Note: the PDK is modified. The flow below ran on IHP SG13G2 with a modified .lib file, in which the cells' delays, pin capacitances and power were randomly rescaled. The results are therefore not those of the original IHP SG13G2. The other PDK files (.lef, .gds, wire RC) are unchanged.

## src/rtl/lif_spike_monitor.sv

```systemverilog
// Spike-train observer: windowed firing rate, inter-spike interval and burst flag.
// The edge detector samples every cycle; ena freezes measurement state and clear wipes it.
module lif_spike_monitor #(
  parameter int WINDOW    = 64,
  parameter int CNT_W     = 8,
  parameter int ISI_W     = 8,
  parameter int BURST_GAP = 4,
  parameter int BURST_MIN = 3
) (
  input  logic             clk,
  input  logic             rst_n,
  input  logic             ena,
  input  logic             clear,
  input  logic             spike,
  output logic [CNT_W-1:0] rate,
  output logic             rate_valid,
  output logic [ISI_W-1:0] isi,
  output logic             burst
);
  localparam int WIN_W = (WINDOW > 1) ? $clog2(WINDOW) : 1;
  localparam int RUN_W = $clog2(BURST_MIN + 1) + 1;
  localparam logic [WIN_W-1:0] WIN_LAST = WIN_W'(WINDOW - 1);
  localparam logic [CNT_W-1:0] CNT_MAX  = {CNT_W{1'b1}};
  localparam logic [ISI_W-1:0] ISI_MAX  = {ISI_W{1'b1}};
  localparam logic [31:0]      GAP_LIM  = 32'(BURST_GAP);
  localparam logic [31:0]      RUN_LIM  = 32'(BURST_MIN);

  typedef enum logic [1:0] {IDLE, CAND, BURST} state_t;

  logic             spike_d_reg;
  logic [WIN_W-1:0] win_cnt_reg;
  logic [CNT_W-1:0] acc_reg;
  logic [ISI_W-1:0] gap_reg;
  logic             seen_reg;
  logic [RUN_W-1:0] run_reg;
  state_t           state_reg;

  logic             edge_det;
  logic             win_end;
  logic             close;
  logic             gap_expired;
  logic [CNT_W-1:0] acc_next;
  logic [ISI_W-1:0] gap_next;
  logic [RUN_W-1:0] run_inc;
  logic [RUN_W-1:0] run_next;
  state_t           state_next;

  assign edge_det    = spike & ~spike_d_reg;
  assign win_end     = (win_cnt_reg == WIN_LAST);
  assign acc_next    = (edge_det && (acc_reg != CNT_MAX)) ? acc_reg + CNT_W'(1) : acc_reg;
  assign gap_next    = edge_det ? ISI_W'(1)
                     : ((gap_reg == ISI_MAX) ? gap_reg : gap_reg + ISI_W'(1));
  // During an edge cycle gap_reg already holds the distance to the previous edge
  assign close       = edge_det & seen_reg & (32'(gap_reg) <= GAP_LIM);
  assign gap_expired = (32'(gap_reg) >= GAP_LIM);
  assign run_inc     = run_reg + RUN_W'(1);

  always_comb begin
    state_next = state_reg;
    run_next   = run_reg;
    case (state_reg)
      IDLE: begin
        if (edge_det) begin
          state_next = CAND;
          run_next   = RUN_W'(1);
        end
      end
      CAND: begin
        if (close) begin
          run_next = run_inc;
          if (32'(run_inc) >= RUN_LIM) state_next = BURST;
        end else if (edge_det) begin
          run_next = RUN_W'(1);
        end else if (gap_expired) begin
          state_next = IDLE;
        end
      end
      BURST: begin
        if (close) begin
          state_next = BURST;
        end else if (edge_det) begin
          state_next = CAND;
          run_next   = RUN_W'(1);
        end else if (gap_expired) begin
          state_next = IDLE;
        end
      end
      default: state_next = IDLE;
    endcase
  end

  always_ff @(posedge clk or negedge rst_n) begin
    if (!rst_n) begin
      spike_d_reg <= 1'b0;
      win_cnt_reg <= '0;
      acc_reg     <= '0;
      gap_reg     <= '0;
      seen_reg    <= 1'b0;
      run_reg     <= '0;
      state_reg   <= IDLE;
      rate        <= '0;
      rate_valid  <= 1'b0;
      isi         <= '0;
      burst       <= 1'b0;
    end else begin
      spike_d_reg <= spike;
      if (clear) begin
        win_cnt_reg <= '0;
        acc_reg     <= '0;
        gap_reg     <= '0;
        seen_reg    <= 1'b0;
        run_reg     <= '0;
        state_reg   <= IDLE;
        rate        <= '0;
        rate_valid  <= 1'b0;
        isi         <= '0;
        burst       <= 1'b0;
      end else if (ena) begin
        win_cnt_reg <= win_end ? '0 : win_cnt_reg + WIN_W'(1);
        rate_valid  <= win_end;
        if (win_end) begin
          rate    <= acc_next;
          acc_reg <= '0;
        end else begin
          acc_reg <= acc_next;
        end
        gap_reg <= gap_next;
        // The first edge after reset/clear only arms the interval measurement
        if (edge_det) begin
          seen_reg <= 1'b1;
          if (seen_reg) isi <= gap_reg;
        end
        state_reg <= state_next;
        run_reg   <= run_next;
        burst     <= (state_next == BURST);
      end else begin
        rate_valid <= 1'b0;
      end
    end
  end
endmodule

```

## config.mk

```make
export PLATFORM = ihp-sg13g2
export DESIGN_NAME = lif_spike_monitor
export DESIGN_NICKNAME = d
export VERILOG_FILES = /design/src/rtl/lif_spike_monitor.sv
export SDC_FILE = /design/constraint.sdc
export NUM_CORES = 1
export LEC_CHECK = 0
export CORE_MARGIN = 20
export CORE_UTILIZATION = 45
export DETAILED_ROUTE_END_ITERATION = 10
export DONT_BUFFER_PORTS = 1
export LIB_FILES = /design/modified/sg13g2_stdcell_typ_1p20V_25C.lib
export SKIP_LAST_GASP = 1
export SLEW_MARGIN = 40
export SYNTH_ARGS = -nofsm -noshare
export SYNTH_HDL_FRONTEND = slang
export SYNTH_SLANG_ARGS = --single-unit
```

## constraint.sdc

```tcl
create_clock -name clk -period 2 [get_ports clk]
set_input_delay 0.2 -clock clk [delete_from_list [all_inputs] [get_ports clk]]
set_output_delay 0.2 -clock clk [all_outputs]
set_load 0.02 [all_outputs]
```

## ihp-sg13g2_excerpts/config.mk

```make
# From ihp-sg13g2/config.mk (excerpt)
# A value set with ?= is a default, which the design's own settings replace.
export DONT_USE_CELLS += \
sg13g2_lgcp_1 \
sg13g2_sighold \
sg13g2_slgcp_1 \
sg13g2_dfrbp_2
export IO_PLACER_V ?= Metal2
export IO_PLACER_H ?= Metal3
export CORE_MARGIN ?= 17.5
export PLACE_DENSITY ?= 0.65
export MIN_ROUTING_LAYER    ?= Metal2
export MAX_ROUTING_LAYER    ?= Metal5
```

## ihp-sg13g2_excerpts/tech.lef

```lef
# From ihp-sg13g2/lef/sg13g2_tech.lef (excerpt)
LAYER Metal2
  TYPE ROUTING ;
  DIRECTION VERTICAL ;
  PITCH 0.48 ;
  WIDTH 0.20 ;
END Metal2
LAYER Metal3
  TYPE ROUTING ;
  DIRECTION HORIZONTAL ;
  PITCH 0.42 ;
  WIDTH 0.20 ;
END Metal3
LAYER Metal4
  TYPE ROUTING ;
  DIRECTION VERTICAL ;
  PITCH 0.48 ;
  WIDTH 0.20 ;
END Metal4
LAYER Metal5
  TYPE ROUTING ;
  DIRECTION HORIZONTAL ;
  PITCH 0.42 ;
  WIDTH 0.20 ;
END Metal5
# From ihp-sg13g2/lef/sg13g2_stdcell.lef (excerpt)
SITE CoreSite
  CLASS CORE ;
  SIZE 0.48 BY 3.78 ;
END CoreSite
```

## ihp-sg13g2_excerpts/setRC.tcl

```tcl
# From ihp-sg13g2/setRC.tcl (excerpt)
# kohm/um and pF/um, for estimates until the routed wires are extracted.
set_layer_rc -layer Metal2 -resistance 2.53519E-03 -capacitance 1.69121E-04
set_layer_rc -layer Metal3 -resistance 1.54329E-03 -capacitance 1.82832E-04
set_layer_rc -layer Metal4 -resistance 6.31424E-04 -capacitance 1.66454E-04
set_layer_rc -layer Metal5 -resistance 6.84051E-04 -capacitance 8.57431E-05
set_wire_rc -signal -resistance 2.07259E-03 -capacitance 1.73072E-04
set_wire_rc -clock -resistance 2.48603E-03 -capacitance 1.44812E-04
```

## ihp-sg13g2_excerpts/modified/cells.lib

```liberty
/* modified .lib: these are not the original PDK's values */
/* Excerpt of the modified library that the flow read. Cells: for some kinds of gate, the type with
   the most total area after synthesis of run 1. Some cells of the worst setup path after synthesis
   of run 1 are included. Delay tables are given for some arcs of that path, cut to the rows and
   columns near its slews and loads. The other tables are samples, cut to their first index points.
   Other cells, attributes and tables are omitted. */
/* /design/modified/sg13g2_stdcell_typ_1p20V_25C.lib (modified) */
library (sg13g2_stdcell_typ_1p20V_25C) {
  delay_model : table_lookup;
  capacitive_load_unit (1,pf);
  leakage_power_unit : "1pW";
  time_unit : "1ns";
  voltage_unit : "1V";
  nom_voltage : 1.2;
  power_lut_template (POWER_7x7ds1) {
    variable_1 : input_transition_time;
    variable_2 : total_output_net_capacitance;
  }
  lu_table_template (TIMING_DELAY_7x7ds1) {
    variable_1 : input_net_transition;
    variable_2 : total_output_net_capacitance;
  }
  power_lut_template (passive_POWER_7x1ds1) {
    variable_1 : input_transition_time;
  }
  cell (sg13g2_a21oi_1) {
    area : 9.072;
    cell_leakage_power : 199.19;
    pin (Y) {
      direction : "output";
      function : "!((A1*A2)+B1)";
      timing () {
        related_pin : "A2";
        timing_sense : negative_unate;
        timing_type : combinational;
        cell_fall (TIMING_DELAY_7x7ds1) {
          index_1 ("0.0186, 0.0966");
          index_2 ("0.001, 0.0234");
          values ( \
            "0.0354184, 0.111977", \
            "0.0587454, 0.142222" \
          );
        }
      }
      internal_power () {
        related_pin : "B1";
        rise_power (POWER_7x7ds1) {
          index_1 ("0.0186, 0.0966, 0.174");
          index_2 ("0.001, 0.0234");
          values ( \
            "0.00246935, 0.00296204", \
            "0.0024039, 0.00268801", \
            "0.00257347, 0.00260372" \
          );
        }
      }
    }
    pin (A1) {
      direction : "input";
      capacitance : 0.00274267;
    }
    pin (A2) {
      direction : "input";
      capacitance : 0.00277504;
    }
    pin (B1) {
      direction : "input";
      capacitance : 0.00261924;
    }
  }
  cell (sg13g2_and3_2) {
    area : 12.7008;
    pin (X) {
      direction : "output";
      function : "(A*B*C)";
      timing () {
        related_pin : "C";
        timing_sense : positive_unate;
        timing_type : combinational;
        cell_rise (TIMING_DELAY_7x7ds1) {
          index_1 ("0.0186, 0.0966, 0.174");
          index_2 ("0.001, 0.0468");
          values ( \
            "0.143763, 0.246009", \
            "0.178288, 0.280853", \
            "0.204603, 0.308598" \
          );
        }
      }
    }
    pin (A) {
      direction : "input";
      capacitance : 0.00240119;
    }
    pin (B) {
      direction : "input";
      capacitance : 0.00237252;
    }
    pin (C) {
      direction : "input";
      capacitance : 0.00237617;
    }
  }
  cell (sg13g2_and4_1) {
    area : 14.5152;
    cell_leakage_power : 309.894;
    pin (X) {
      direction : "output";
      function : "(A*B*C*D)";
    }
    pin (A) {
      direction : "input";
      capacitance : 0.00222758;
    }
    pin (B) {
      direction : "input";
      capacitance : 0.00234604;
    }
    pin (C) {
      direction : "input";
      capacitance : 0.00234172;
    }
    pin (D) {
      direction : "input";
      capacitance : 0.0023492;
    }
  }
  cell (sg13g2_buf_16) {
    area : 45.36;
    cell_leakage_power : 1565.49;
    pin (X) {
      direction : "output";
      function : "A";
      timing () {
        related_pin : "A";
        timing_sense : positive_unate;
        timing_type : combinational;
        cell_rise (TIMING_DELAY_7x7ds1) {
          index_1 ("0.0186, 0.0966");
          index_2 ("0.001, 0.3744");
          values ( \
            "0.0347012, 0.080564", \
            "0.0580382, 0.104641" \
          );
        }
      }
    }
    pin (A) {
      direction : "input";
      capacitance : 0.0131284;
    }
  }
  cell (sg13g2_dfrbpq_1) {
    area : 48.9888;
    cell_leakage_power : 709.617;
    pin (Q) {
      direction : "output";
      function : "IQ";
      timing () {
        related_pin : "CLK";
        timing_sense : non_unate;
        timing_type : rising_edge;
        cell_rise (TIMING_DELAY_7x7ds1) {
          index_1 ("0.0186, 0.0966, 0.174");
          index_2 ("0.001, 0.0234");
          values ( \
            "0.109418, 0.155089", \
            "0.135718, 0.181791", \
            "0.153686, 0.199675" \
          );
        }
      }
    }
    pin (CLK) {
      direction : "input";
      capacitance : 0.00246502;
      internal_power () {
        rise_power (passive_POWER_7x1ds1) {
          index_1 ("0.0186, 0.0966");
          values ( \
            "0.0176749, 0.0170568" \
          );
        }
      }
    }
    pin (D) {
      direction : "input";
      capacitance : 0.00126346;
    }
    pin (RESET_B) {
      direction : "input";
      capacitance : 0.00452713;
    }
    ff (IQ,IQN) {
      clear : "RESET_B'";
      clocked_on : "CLK";
      next_state : "D";
    }
  }
  cell (sg13g2_inv_1) {
    area : 5.4432;
    cell_leakage_power : 119.706;
    pin (Y) {
      direction : "output";
      function : "!(A)";
      timing () {
        related_pin : "A";
        timing_sense : negative_unate;
        timing_type : combinational;
        cell_rise (TIMING_DELAY_7x7ds1) {
          index_1 ("0.0186, 0.0966, 0.174");
          index_2 ("0.001, 0.0234");
          values ( \
            "0.0189195, 0.0781051", \
            "0.0366467, 0.117189", \
            "0.0455026, 0.148148" \
          );
        }
      }
    }
    pin (A) {
      direction : "input";
      capacitance : 0.00229396;
    }
  }
  cell (sg13g2_mux2_1) {
    area : 18.144;
    cell_leakage_power : 288.217;
    pin (X) {
      direction : "output";
      function : "(!S*A0)+(S*A1)";
      timing () {
        related_pin : "A0";
        timing_sense : positive_unate;
        timing_type : combinational;
        cell_rise (TIMING_DELAY_7x7ds1) {
          index_1 ("0.0186, 0.0966");
          index_2 ("0.001, 0.0234, 0.039");
          values ( \
            "0.068431, 0.1296, 0.168049", \
            "0.0991918, 0.160649, 0.199182" \
          );
        }
      }
    }
    pin (A0) {
      direction : "input";
      capacitance : 0.00211322;
    }
    pin (A1) {
      direction : "input";
      capacitance : 0.0021923;
    }
    pin (S) {
      direction : "input";
      capacitance : 0.00383824;
    }
  }
  cell (sg13g2_nand2_1) {
    area : 7.2576;
    cell_leakage_power : 93.4324;
    pin (Y) {
      direction : "output";
      function : "!(A*B)";
      internal_power () {
        related_pin : "B";
        rise_power (POWER_7x7ds1) {
          index_1 ("0.0186, 0.0966, 0.174");
          index_2 ("0.001, 0.0234, 0.039");
          values ( \
            "0.00293477, 0.00315674, 0.00311961", \
            "0.00270525, 0.00295194, 0.00295975", \
            "0.00288029, 0.00285916, 0.00291499" \
          );
        }
      }
    }
    pin (A) {
      direction : "input";
      capacitance : 0.00210673;
    }
    pin (B) {
      direction : "input";
      capacitance : 0.00217403;
    }
  }
  cell (sg13g2_nand3_1) {
    area : 9.072;
    pin (Y) {
      direction : "output";
      function : "!(A*B*C)";
      timing () {
        related_pin : "C";
        timing_sense : negative_unate;
        timing_type : combinational;
        cell_fall (TIMING_DELAY_7x7ds1) {
          index_1 ("0.0186, 0.0966");
          index_2 ("0.001, 0.0234");
          values ( \
            "0.0451494, 0.152085", \
            "0.0654854, 0.176773" \
          );
        }
      }
    }
    pin (A) {
      direction : "input";
      capacitance : 0.00210223;
    }
    pin (B) {
      direction : "input";
      capacitance : 0.00219693;
    }
    pin (C) {
      direction : "input";
      capacitance : 0.00217479;
    }
  }
  cell (sg13g2_nor2_1) {
    area : 7.2576;
    cell_leakage_power : 97.0205;
    pin (Y) {
      direction : "output";
      function : "!(A+B)";
      timing () {
        related_pin : "A";
        timing_sense : negative_unate;
        timing_type : combinational;
        cell_rise (TIMING_DELAY_7x7ds1) {
          index_1 ("0.0186, 0.0966, 0.174");
          index_2 ("0.001, 0.0234");
          values ( \
            "0.0352362, 0.14525", \
            "0.0551129, 0.171394", \
            "0.0659131, 0.194205" \
          );
        }
      }
    }
    pin (A) {
      direction : "input";
      capacitance : 0.00288865;
    }
    pin (B) {
      direction : "input";
      capacitance : 0.00277311;
    }
  }
  cell (sg13g2_o21ai_1) {
    area : 9.072;
    cell_leakage_power : 148.169;
    pin (Y) {
      direction : "output";
      function : "!((A1+A2)*B1)";
      timing () {
        related_pin : "A1";
        timing_sense : negative_unate;
        timing_type : combinational;
        cell_rise (TIMING_DELAY_7x7ds1) {
          index_1 ("0.0186, 0.0966");
          index_2 ("0.001, 0.0234");
          values ( \
            "0.0675099, 0.225863", \
            "0.0963018, 0.258592" \
          );
        }
      }
    }
    pin (A1) {
      direction : "input";
      capacitance : 0.00229265;
    }
    pin (A2) {
      direction : "input";
      capacitance : 0.00227161;
    }
    pin (B1) {
      direction : "input";
      capacitance : 0.00218255;
    }
  }
  cell (sg13g2_or4_1) {
    area : 14.5152;
    cell_leakage_power : 142.725;
    pin (X) {
      direction : "output";
      function : "(A+B+C+D)";
      timing () {
        related_pin : "D";
        timing_sense : positive_unate;
        timing_type : combinational;
        cell_rise (TIMING_DELAY_7x7ds1) {
          index_1 ("0.0966, 0.174, 0.3294");
          index_2 ("0.001, 0.0234");
          values ( \
            "0.106836, 0.182929", \
            "0.133261, 0.210952", \
            "0.170476, 0.251878" \
          );
        }
      }
    }
    pin (A) {
      direction : "input";
      capacitance : 0.00188913;
    }
    pin (B) {
      direction : "input";
      capacitance : 0.00182292;
    }
    pin (C) {
      direction : "input";
      capacitance : 0.001799;
    }
    pin (D) {
      direction : "input";
      capacitance : 0.00173907;
    }
  }
  cell (sg13g2_xnor2_1) {
    area : 14.5152;
    cell_leakage_power : 364.214;
    pin (Y) {
      direction : "output";
      function : "!(A^B)";
      timing () {
        related_pin : "A";
        timing_sense : non_unate;
        timing_type : combinational;
        cell_rise (TIMING_DELAY_7x7ds1) {
          index_1 ("0.0186, 0.0966, 0.174");
          index_2 ("0.001, 0.0234");
          values ( \
            "0.0511323, 0.17523", \
            "0.0770215, 0.205468", \
            "0.0931044, 0.231585" \
          );
        }
      }
    }
    pin (A) {
      direction : "input";
      capacitance : 0.00528448;
    }
    pin (B) {
      direction : "input";
      capacitance : 0.00478301;
    }
  }
}
```

(results with the modified .lib)
# Yosys cells after proc, flatten, opt, wreduce, memory -nomap -nowiden
# Index checks and enable logic that the tools add are counted.
# Widths: inputs -> output; s select.
# op_classes
n_addsub	4
mul	0
div_mod_pow	0
order_cmp	3
eq_ne	8
n_shift	0
mux	41
bitwise	4
reduce_logical	12
# ops
op	count
$mux 8	15
$mux 2	9
$mux 6	3
$add 8x1->8 const B	2
$mux 3	5
$pmux 3 s3	1
$eq 8x8->1 const B	1
$ge 8x3->1 const B	1
$le 8x3->1 const B	1
$ne 8x8->1 const B	1
$reduce_bool 2->1	4
$mux 1	7
$add 6x1->6 const B	1
$eq 6x6->1 const B	1
$ne 3x3->1 const B	2
$pmux 2 s3	1
$reduce_and 2->1	3
$reduce_and 3->1	2
$eq 2x2->1 const B	2
$reduce_bool 4->1	1
$add 3x1->3 const B	1
$and 1x1->1	3
$ge 3x2->1 const B	1
$eq 2x1->1 const B	1
other kinds (3)	3
# word_totals
reg_bits	47
latch_bits	0
ramBits	0
romBits	0
output_inout_bits	18
n_memories	0

# Longest topological paths before layout
# Gate-level depths: netlist of run 1.
# logic_depth
ltp_word	9
mapped_depth	6
depth_no_buf	5

# Least setup slack after synthesis of run 1
# OpenSTA, ideal clock, no wires.
# synth_timing
path_kind	reg-to-reg
from	reg gap_reg[0]
to	reg gap_reg[1]
setup_ns	0.085
t_arrival_ns	0.781
required_ns	1.915
slack_ns	1.134
stages_incl_launch_ff	7
synth_period_minus_slack_ns	0.866
cell_sequence	dfrbpq_1 -> buf_16 -> and3_2 -> nand3_1 -> o21ai_1 -> or4_1 -> a21oi_1
# synth_via
elab_chain_len	5
elab_cells_between_ends	8
classes_between	add/sub: 1; eq/ne: 2; mux: 4; reduce/logical: 1
# synth_rtl
element	line_no	source
start, declared	33	logic [ISI_W-1:0] gap_reg;
start signal, assigned	127	gap_reg <= gap_next;
$add 8x1->8	52	: ((gap_reg == ISI_MAX) ? gap_reg : gap_reg + ISI_W'(1));
$mux 8	52	
$mux 8	51	assign gap_next = edge_det ? ISI_W'(1)
$mux 8	118	end else if (ena) begin
$mux 8	107	if (clear) begin
# Several ways; a longest one is shown, not always the timed one. The select of a mux whose other input is x is not followed.
# A chain may end at the register's enable or synchronous reset.

# Worst setup path in the final report of run 1
# Same ends and word-level chain as after synthesis.

# Cells and area after synthesis of run 1, for the excerpt's cell types
# synth_cells_by_type
cell	count	total_area_um2
dfrbpq_1	46	2253.5
a21oi_1	33	299.4
nand2_1	35	254.0
nor2_1	32	232.2
o21ai_1	22	199.6
xnor2_1	6	87.1
inv_1	14	76.2
nand3_1	7	63.5
buf_16	1	45.4
or4_1	3	43.5
mux2_1	2	36.3
and4_1	2	29.0
and3_2	1	12.7
other types (18)	68	738.3
all cells	272	4370.8

# Cell delays on the worst setup path before layout of run 1
# OpenSTA, ideal clock, no wires.
# synth_launch
path_kind	reg-to-reg
launch_clk_at_ns	0.0000
# synth_arcs
cell	pins	edge_in_out	input_slew_ns	fanout	output_load_pF	arc_delay_ns
dfrbpq_1	CLK->Q	rise->rise	0.0000	1	0.0134	0.1283
buf_16	A->X	rise->rise	0.0452	8	0.0198	0.0450
and3_2	C->X	rise->rise	0.0125	4	0.0091	0.1592
nand3_1	C->Y	rise->fall	0.0528	4	0.0102	0.0988
o21ai_1	A1->Y	fall->rise	0.0863	5	0.0122	0.1737
or4_1	D->X	rise->rise	0.1625	1	0.0028	0.1356
a21oi_1	A2->Y	rise->fall	0.0321	1	0.0013	0.0404
# synth_path_end
t_arrival_ns	0.7810
required_ns	1.9148
slack_ns	1.1339

(results with the modified .lib)
==> out/metrics.yaml, run 1 <==
status: "completed"
hold_buffers: 0
numCtsBuffers: 9
io_pins: 23
clock-sinks: 46
grt_pass1_vias: 1864
cts_root_buffer: "buf_4"
crit_type: "register to register"
viasPerCell: 6.78
leakagePower_uw: 0.427
insertion_delay_ns: 0.13
routedWlPerCell_um: 25.1
yosysUniqueCellTypes: 31
setup_tns_ns: 0
finalNonFillerCells: 274
hold_violations: 0
p_per_area_nw_per_um2: 586
layout_common_cells: "dfrbpq_1 (46), nand2_1 (35), a21oi_1 (33)"
drtAntennaViolNets: 0
core_um2: 9250
critical_path.max_fanout: 8
fin_crit_ns: 0.992
htreeDepth: 3
antenna_found_initial: 0
final_nets: 279
overflow: 0
worst_clock_skew_ns: 0.00413
worst_pin_slew_ns: 0.259
dp_hpwl_um: 4750
grt_max_degree: 47
syn_inst: 272
initial_core_util_pct: 47.2
worst_hold_slack_ns: 0.0926
arrival_ns: 1.03
ctsResizeCount: 0
syn_to_final_growth_pct: 0.124
endpoint_kind: "register"
ys_seq_area_share_pct: 51.6
dp_cells: 263
max_freq_mhz: 1010
relSlewSlack_pct: 89.7
finalWeightedCongestion: 0.475
layout_worst_path_cycle_share_pct: 49.6
tap_cells: 0
route.detailed.drc: 0
fanout_violations: 0
totalPowerFinal_uw: 2560
drive_gt1_share_pct: 4.01
wl_um: 6870
syn_nets: 277
ys.warnings.count: 1
clkSlewWorstSetupHoldPaths_ns: 0.03
die-area_um2: 19200
ys_ff_latch: 46
track_usage_pct: 5.11
start_kind: "register"
setup_violations: 0
cts_tree: "built"
hold_class: "primary input to register"
clockBufferDepth: 2
die_h_um: 139
drv_cap: 0
via_count: 1859
diodes: 0
first_iter_violations: 112
grt_pass1_wl_um: 11300
grt_setup_unrepaired: "false"
synth.avg_cell_area_um2: 16.1
final_max_slew_viol_count: 0
postCtsSetupRepairBufs: 0
rows: 25
dr.pass1.iters: 4
crit_required_ns: 2.04
synth_area_um2: 4370
ir_drop_uv: 5080
die_w_um: 139
final_common_cell: "dfrbpq_1"
port_buffers: 0
## layer usage
metal	track usage (%)	routed length (um)	up-vias
Metal1	-	-	978
Metal2	12.2	3470	861
Metal3	8.66	3310	20
Metal4	0	86	0
Metal5	0	0	-
## synth_stat cells, drive strengths merged
| master | count | area (um2) |
|---|---|---|
| dfrbpq | 46 | 2250 |
| nand2 | 35 | 254 |
| a21oi | 33 | 299 |
| nor2 | 32 | 232 |
| o21ai | 22 | 200 |
| inv | 14 | 76.2 |
| nor3 | 13 | 118 |
| buf | 11 | 151 |
| nand3 | 7 | 63.5 |
| nand3b | 7 | 88.9 |
| nand2b | 6 | 54.4 |
| nor4 | 6 | 65.3 |
| xnor2 | 6 | 87.1 |
| nand4 | 5 | 54.4 |
| xor2 | 4 | 58.1 |
| a221oi | 3 | 43.5 |
| a22oi | 3 | 32.5 |
| or2 | 3 | 27.2 |
| or4 | 3 | 43.5 |
| a21o | 2 | 25.4 |
| and2 | 2 | 18.1 |
| and4 | 2 | 29.0 |
| mux2 | 2 | 36.3 |
| nor2b | 2 | 21.8 |
| or3 | 2 | 25.4 |
| and3 | 1 | 12.7 |
## layout make-up
type	instances	area (um2)
clock buffer	9	131
clock inverter	2	10.9
fill	559	4880
inverter	14	76.2
multi-input combinational	201	1890
sequential	46	2250
timing repair buffer	2	14.5
## kinds of logic after synthesis
logic type | after synthesis | synth area share [%]
compound gates | 63 | 13.7
xor+xnor | 10 | 3.32
buf+inv | 25 | 5.19
flops | 46 | 51.6
mux | 2 | 0.830
simple gates | 126 | 25.4
## worst paths after layout
check / start / to / slack (ns) / cells after the start
hold reg to reg: acc_reg[7]$_DFFE_PN0P_ / acc_reg[7]$_DFFE_PN0P_ / 0.22 / 2
max in group asynchronous: rst_n / isi[4]$_DFFE_PN0P_ / 1.81 / 0
min in group asynchronous: rst_n / run_reg[1]$_DFFE_PN0P_ / 0.14 / 0
setup / recovery: gap_reg[0]$_DFFE_PN0P_ / gap_reg[1]$_DFFE_PN0P_ / 1.01 / 5
hold / removal: spike / spike_d_reg$_DFF_PN0_ / 0.09 / 0
setup reg to reg: gap_reg[0]$_DFFE_PN0P_ / gap_reg[1]$_DFFE_PN0P_ / 1.01 / 5
## worst max-delay path, cell delays in order (launching register included)
cell,delay [ns]
dfrbpq_1,0.17
and3_2,0.20
nand3_1,0.12
o21ai_1,0.22
or4_1,0.15
a21oi_1,0.04
## through the flow
| stage | setup slack (ns) | util (%) | cell area, um2 |
|---|---|---|---|
| after detailed placement | 1.01 | 45.8 | 4230 |
| final | 1.01 | 47.3 | 4380 |
| after global routing | 0.897 | 47.3 | 4380 |
| after global placement | 1.05 | 45.8 | 4230 |
| after CTS | 1.00 | 47.3 | 4380 |
| after floorplan | 1.13 | - | 4370 |
## power breakdown
group	switching, uW	internal [uW]
Combinational	18.8	23.5
Clock	179	310
Sequential	9.44	2020
Total	208	2350
No activity file was read; power rests on OpenSTA's default activity.
==> run 2, diff against run 1 <==
==> constraint.sdc (replaced) <==
create_clock -name clk -period 1 [get_ports clk]
set_input_delay 0.1 -clock clk [delete_from_list [all_inputs] [get_ports clk]]
set_output_delay 0.1 -clock clk [all_outputs]
set_load 0.02 [all_outputs]
(results with the modified .lib)
==> run 2 against run 1 <==
Net effect:
- highest routed layer unchanged
- largest power group unchanged
- first-iteration DRC count shrank 15%
- non-clock buffer count grew 10
- critical path type unchanged
- via count grew 1.3%
==> out/metrics.yaml, run 2 (synthesis results as in run 1) <==
rows: 25
first_iter_violations: 95
drv_cap: 0
dp_hpwl_um: 4810
tap_cells: 0
max_freq_mhz: 1140
core_um2: 9250
arrival_ns: 0.91
fanout_violations: 0
critical_path.max_fanout: 8
finalNonFillerCells: 284
grt_setup_unrepaired: "false"
worst_pin_slew_ns: 0.169
endpoint_kind: "register"
hold_class: "primary input to register"
rr_startpoint: "gap_reg[0]$_DFFE_PN0P_"
wl_metal3_um: 3420
start_kind: "register"
dp_slack_ns: 0.120
setup_tns_ns: 0
relSlewSlack_pct: 93.2
dr.pass1.iters: 4
routedWlPerCell_um: 24.5
initial_core_util_pct: 47.2
timing.final.ws_setup_ns: 0.125
dp_cells: 272
leakagePower_uw: 0.423
diodes: 0
hold_buffers: 1
die_w_um: 139
ctsResizeCount: 0
crit_start: "gap_reg[0]$_DFFE_PN0P_"
layout_common_cells: "dfrbpq_1 (46), nand2_1 (35), a21oi_1 (33)"
grt_max_degree: 47
grt_pass1_vias: 1893
wl_um: 6960
syn_to_final_growth_pct: 1.99
numCtsBuffers: 9
insertion_delay_ns: 0.13
track_usage_pct: 5.04
crit_required_ns: 1.04
postCtsSetupRepairBufs: 0
dpl_cell_area_um2: 4300
status: "completed"
rr_endpoint: "gap_reg[3]$_DFFE_PN0P_"
via_count: 1884
io_pins: 23
finalWeightedCongestion: 0.472
metal2_length_um: 3420
crit_type: "register to register"
hold_end: "run_reg[0]$_DFFE_PN0P_"
clkSlewWorstSetupHoldPaths_ns: 0.03
overflow: 0
worst_clock_skew_ns: 0.00436
hold_depth: 1
final_max_slew_viol_count: 0
grt_pass1_wl_um: 11100
setup_violations: 0
drive_gt1_share_pct: 3.87
p_per_area_nw_per_um2: 1150
worstRegToRegCells: 6
viasPerCell: 6.63
hold_violations: 0
cts_tree: "built"
min_from: "clear"
layout_worst_path_cycle_share_pct: 87.5
clockBufferDepth: 2
final_cell_area_um2: 4460
antenna_found_initial: 0
clock-sinks: 46
drtAntennaViolNets: 0
port_buffers: 0
r2r_slack_ns: 0.13
final_nets: 289
htreeDepth: 3
fin_crit_ns: 0.875
final_common_cell: "dfrbpq_1"
wl_metal4_um: 123
die-area_um2: 19200
die_h_um: 139
ir_drop_uv: 5850
route.detailed.drc: 0
postLayoutCoreUtil_pct: 48.2
cts_root_buffer: "buf_4"
-- run 2: cell types whose count changed in the layout (fill, tap and decap cells not counted), sizes merged --
cell,delta
dlygate4sd3,+1
buf,+9
-- run 2: area by class of cell --
type,count,area (um2)
Fill cell,555,4800
Sequential cell,46,2250
Multi-Input combinational cell,201,1890
Clock buffer,9,131
Timing Repair Buffer,12,96.2
Inverter,14,76.2
Clock inverter,2,10.9
-- run 2: critical path, stage by stage, from the launching register on --
cell	delay (ns)
dfrbpq_1	0.17
and3_2	0.20
nand3_1	0.08
o21ai_1	0.16
buf_1	0.07
o21ai_1	0.05
a21oi_1	0.05
-- run 2: how the worst max path moves through the flow --
stage	end	slack [ns]	cells after the start
final	gap_reg[3]$_DFFE_PN0P_	0.13	6
after global routing	gap_reg[1]$_DFFE_PN0P_	0.06	5
after CTS	gap_reg[1]$_DFFE_PN0P_	0.13	5
after detailed placement	gap_reg[1]$_DFFE_PN0P_	0.12	5
after global placement	gap_reg[3]$_DFFE_PN0P_	0.17	6
after floorplan	gap_reg[1]$_DFFE_PN0P_	0.13	6
-- run 2: routing by layer --
metal   share of wire (%)  up-vias  global-route usage (%)
Metal1                  -     1001                       -
Metal3                 49       24                    8.72
Metal4                1.8        0                       0
Metal2                 49      859                    11.8
Metal5                  0        -                       0
-- run 2: power breakdown --
group | total, uW | internal (uW) | switching, uW
sequential | 4060 | 4040 | 18.7
clock | 982 | 620 | 362
combinational | 91.5 | 53.6 | 37.8
-- run 2: stage by stage --
stage | hold WS [ns] | total power (uW)
floorplan | 0.123 | 4210
global placement | 0.125 | 4180
detailed placement | 0.125 | 4180
CTS | 0.0210 | 5160
global route | 0.0110 | 5240
finish | 0.0160 | 5130
==> run 3, diff against run 2 <==
--- a/config.mk
+++ b/config.mk
@@ -5,11 +5,13 @@
 export SDC_FILE = /design/constraint.sdc
 export NUM_CORES = 1
 export LEC_CHECK = 0
+export CAP_MARGIN = 5
 export CORE_MARGIN = 20
 export CORE_UTILIZATION = 45
 export DETAILED_ROUTE_END_ITERATION = 10
 export DONT_BUFFER_PORTS = 1
 export LIB_FILES = /design/modified/sg13g2_stdcell_typ_1p20V_25C.lib
+export PLACE_DENSITY = 0.59
 export SKIP_LAST_GASP = 1
 export SLEW_MARGIN = 40
 export SYNTH_ARGS = -nofsm -noshare
(results with the modified .lib)
==> run 3 against run 2 <==
Net effect:
- clock power grew 0.4%
- critical endpoint is now gap_reg[1]$_DFFE_PN0P_
- largest power group unchanged
- via count grew 1.5%
- core utilization grew 0.67 points
- highest routed layer unchanged
==> out/metrics.yaml, run 3 (synthesis results as in run 1) <==
hold_class: "primary input to register"
cp_slowest_cell: "o21ai_1"
setup_violations: 0
overflow: 0
grt_pass1_wl_um: 11700
cts_tree: "built"
grt_pass1_vias: 1980
p_sw_share_pct: 8.26
wl_metal4_um: 146
insertion_delay_ns: 0.13
routedWlPerCell_um: 25.0
numCtsBuffers: 9
dp_slack_ns: 0.103
grt_max_degree: 47
syn_to_final_growth_pct: 3.40
diodes: 0
core_um2: 9250
track_usage_pct: 5.27
setup_tns_ns: 0
drtAntennaViolNets: 0
seq_power_share_pct: 78.9
first_iter_violations: 60
start_kind: "register"
wl_um: 7300
finalWeightedCongestion: 0.475
final_max_slew_viol_count: 0
totalPowerFinal_uw: 5140
endpoint_kind: "register"
grt_setup_unrepaired: "false"
worst_hold_slack_ns: 0.0151
die_w_um: 139
p_sw_uw: 425
clockBufferDepth: 2
critical_path.max_fanout: 7
layout_worst_path_cycle_share_pct: 91.6
wl_metal3_um: 3610
final_cell_area_um2: 4520
r2r_slack_ns: 0.08
max_freq_mhz: 1090
viasPerCell: 6.55
via_count: 1913
cts_root_buffer: "buf_4"
htreeDepth: 3
ir_drop_uv: 6630
port_buffers: 0
initial_core_util_pct: 47.2
dp_hpwl_um: 4890
max_stage_delay_ns: 0.20
hold_violations: 0
tap_cells: 0
final_nets: 297
worst_pin_slew_ns: 0.206
worst_clock_skew_ns: 0.00390
relSlewSlack_pct: 91.8
clkSlewWorstSetupHoldPaths_ns: 0.03
path_cells: "and3_2 -> nand3_1 -> o21ai_1 -> or4_1 -> a21oi_1"
die-area_um2: 19200
p_comb_share_pct: 1.9
dpl_cell_area_um2: 4320
arrival_ns: 0.96
status: "completed"
io_pins: 23
layout_common_cells: "dfrbpq_1 (46), nand2_1 (35), a21oi_1 (33)"
fanout_violations: 0
crit_type: "register to register"
timing.final.ws_setup_ns: 0.0843
metal2_length_um: 3540
leakagePower_uw: 0.417
route.detailed.drc: 0
drv_cap: 0
antenna_found_initial: 0
crit_required_ns: 1.05
rows: 25
clockPowerShare_pct: 19.2
final_common_cell: "dfrbpq_1"
fin_crit_ns: 0.916
cp.buffers_inverters: 0
die_h_um: 139
dr.pass1.iters: 4
internal_power_uw: 4720
p_per_area_nw_per_um2: 1140
drive_gt1_share_pct: 4.45
clock-sinks: 46
worst_path_dominant_cell_family: "simple AND/OR/NAND/NOR gates"
## run 3: final timing paths
| path | start | to | cells past startpoint |
|---|---|---|---|
| worst min register to register | gap_reg[3]$_DFFE_PN0P_ | isi[3]$_DFFE_PN0P_ | 2 |
| worst max-delay path | gap_reg[1]$_DFFE_PN0P_ | gap_reg[1]$_DFFE_PN0P_ | 5 |
| worst max register to register | gap_reg[1]$_DFFE_PN0P_ | gap_reg[1]$_DFFE_PN0P_ | 5 |
| worst min-delay path | clear | win_cnt_reg[3]$_DFFE_PN0P_ | 1 |
| max in group asynchronous | rst_n | rate[4]$_DFFE_PN0P_ | 0 |
| min in group asynchronous | rst_n | run_reg[0]$_DFFE_PN0P_ | 0 |
## run 3: layout make-up
class | instances | area [um2]
fill | 561 | 4730
sequential | 46 | 2250
multi-input combinational | 201 | 1890
timing repair buffer | 20 | 158
inverter | 14 | 76.2
clock buffer | 9 | 131
clock inverter | 2 | 10.9
## run 3: what timing repair did
action	in CTS	in global routing
setup endpoints to repair	0	1
gates resized for setup	0	0
hold buffers	1	0
setup buffers	0	5
endpoints found under the hold margin	1	0
## run 3: power groups by stage
stage               registers (uW)  logic [uW]  clock network [uW]
floorplan                     4090         123                   0
global placement              4090        91.6                   0
detailed placement            4090        92.1                   0
CTS                           4050        97.0                1020
global route                  4050         109                1080
finish                        4060         100                 986
## run 3: metal layers
metal	global-route usage, %	part of all wire [%]
Metal3	9.04	49
Metal2	12.4	49
Metal5	0	0
Metal4	0	2.0
## run 3: metrics by stage
step | cells | utilization, %
after floorplan | 272 | -
after global placement | 275 | 46.7
after detailed placement | 275 | 46.7
after CTS | 287 | 48.4
after global routing | 292 | 48.8
final | 292 | 48.8
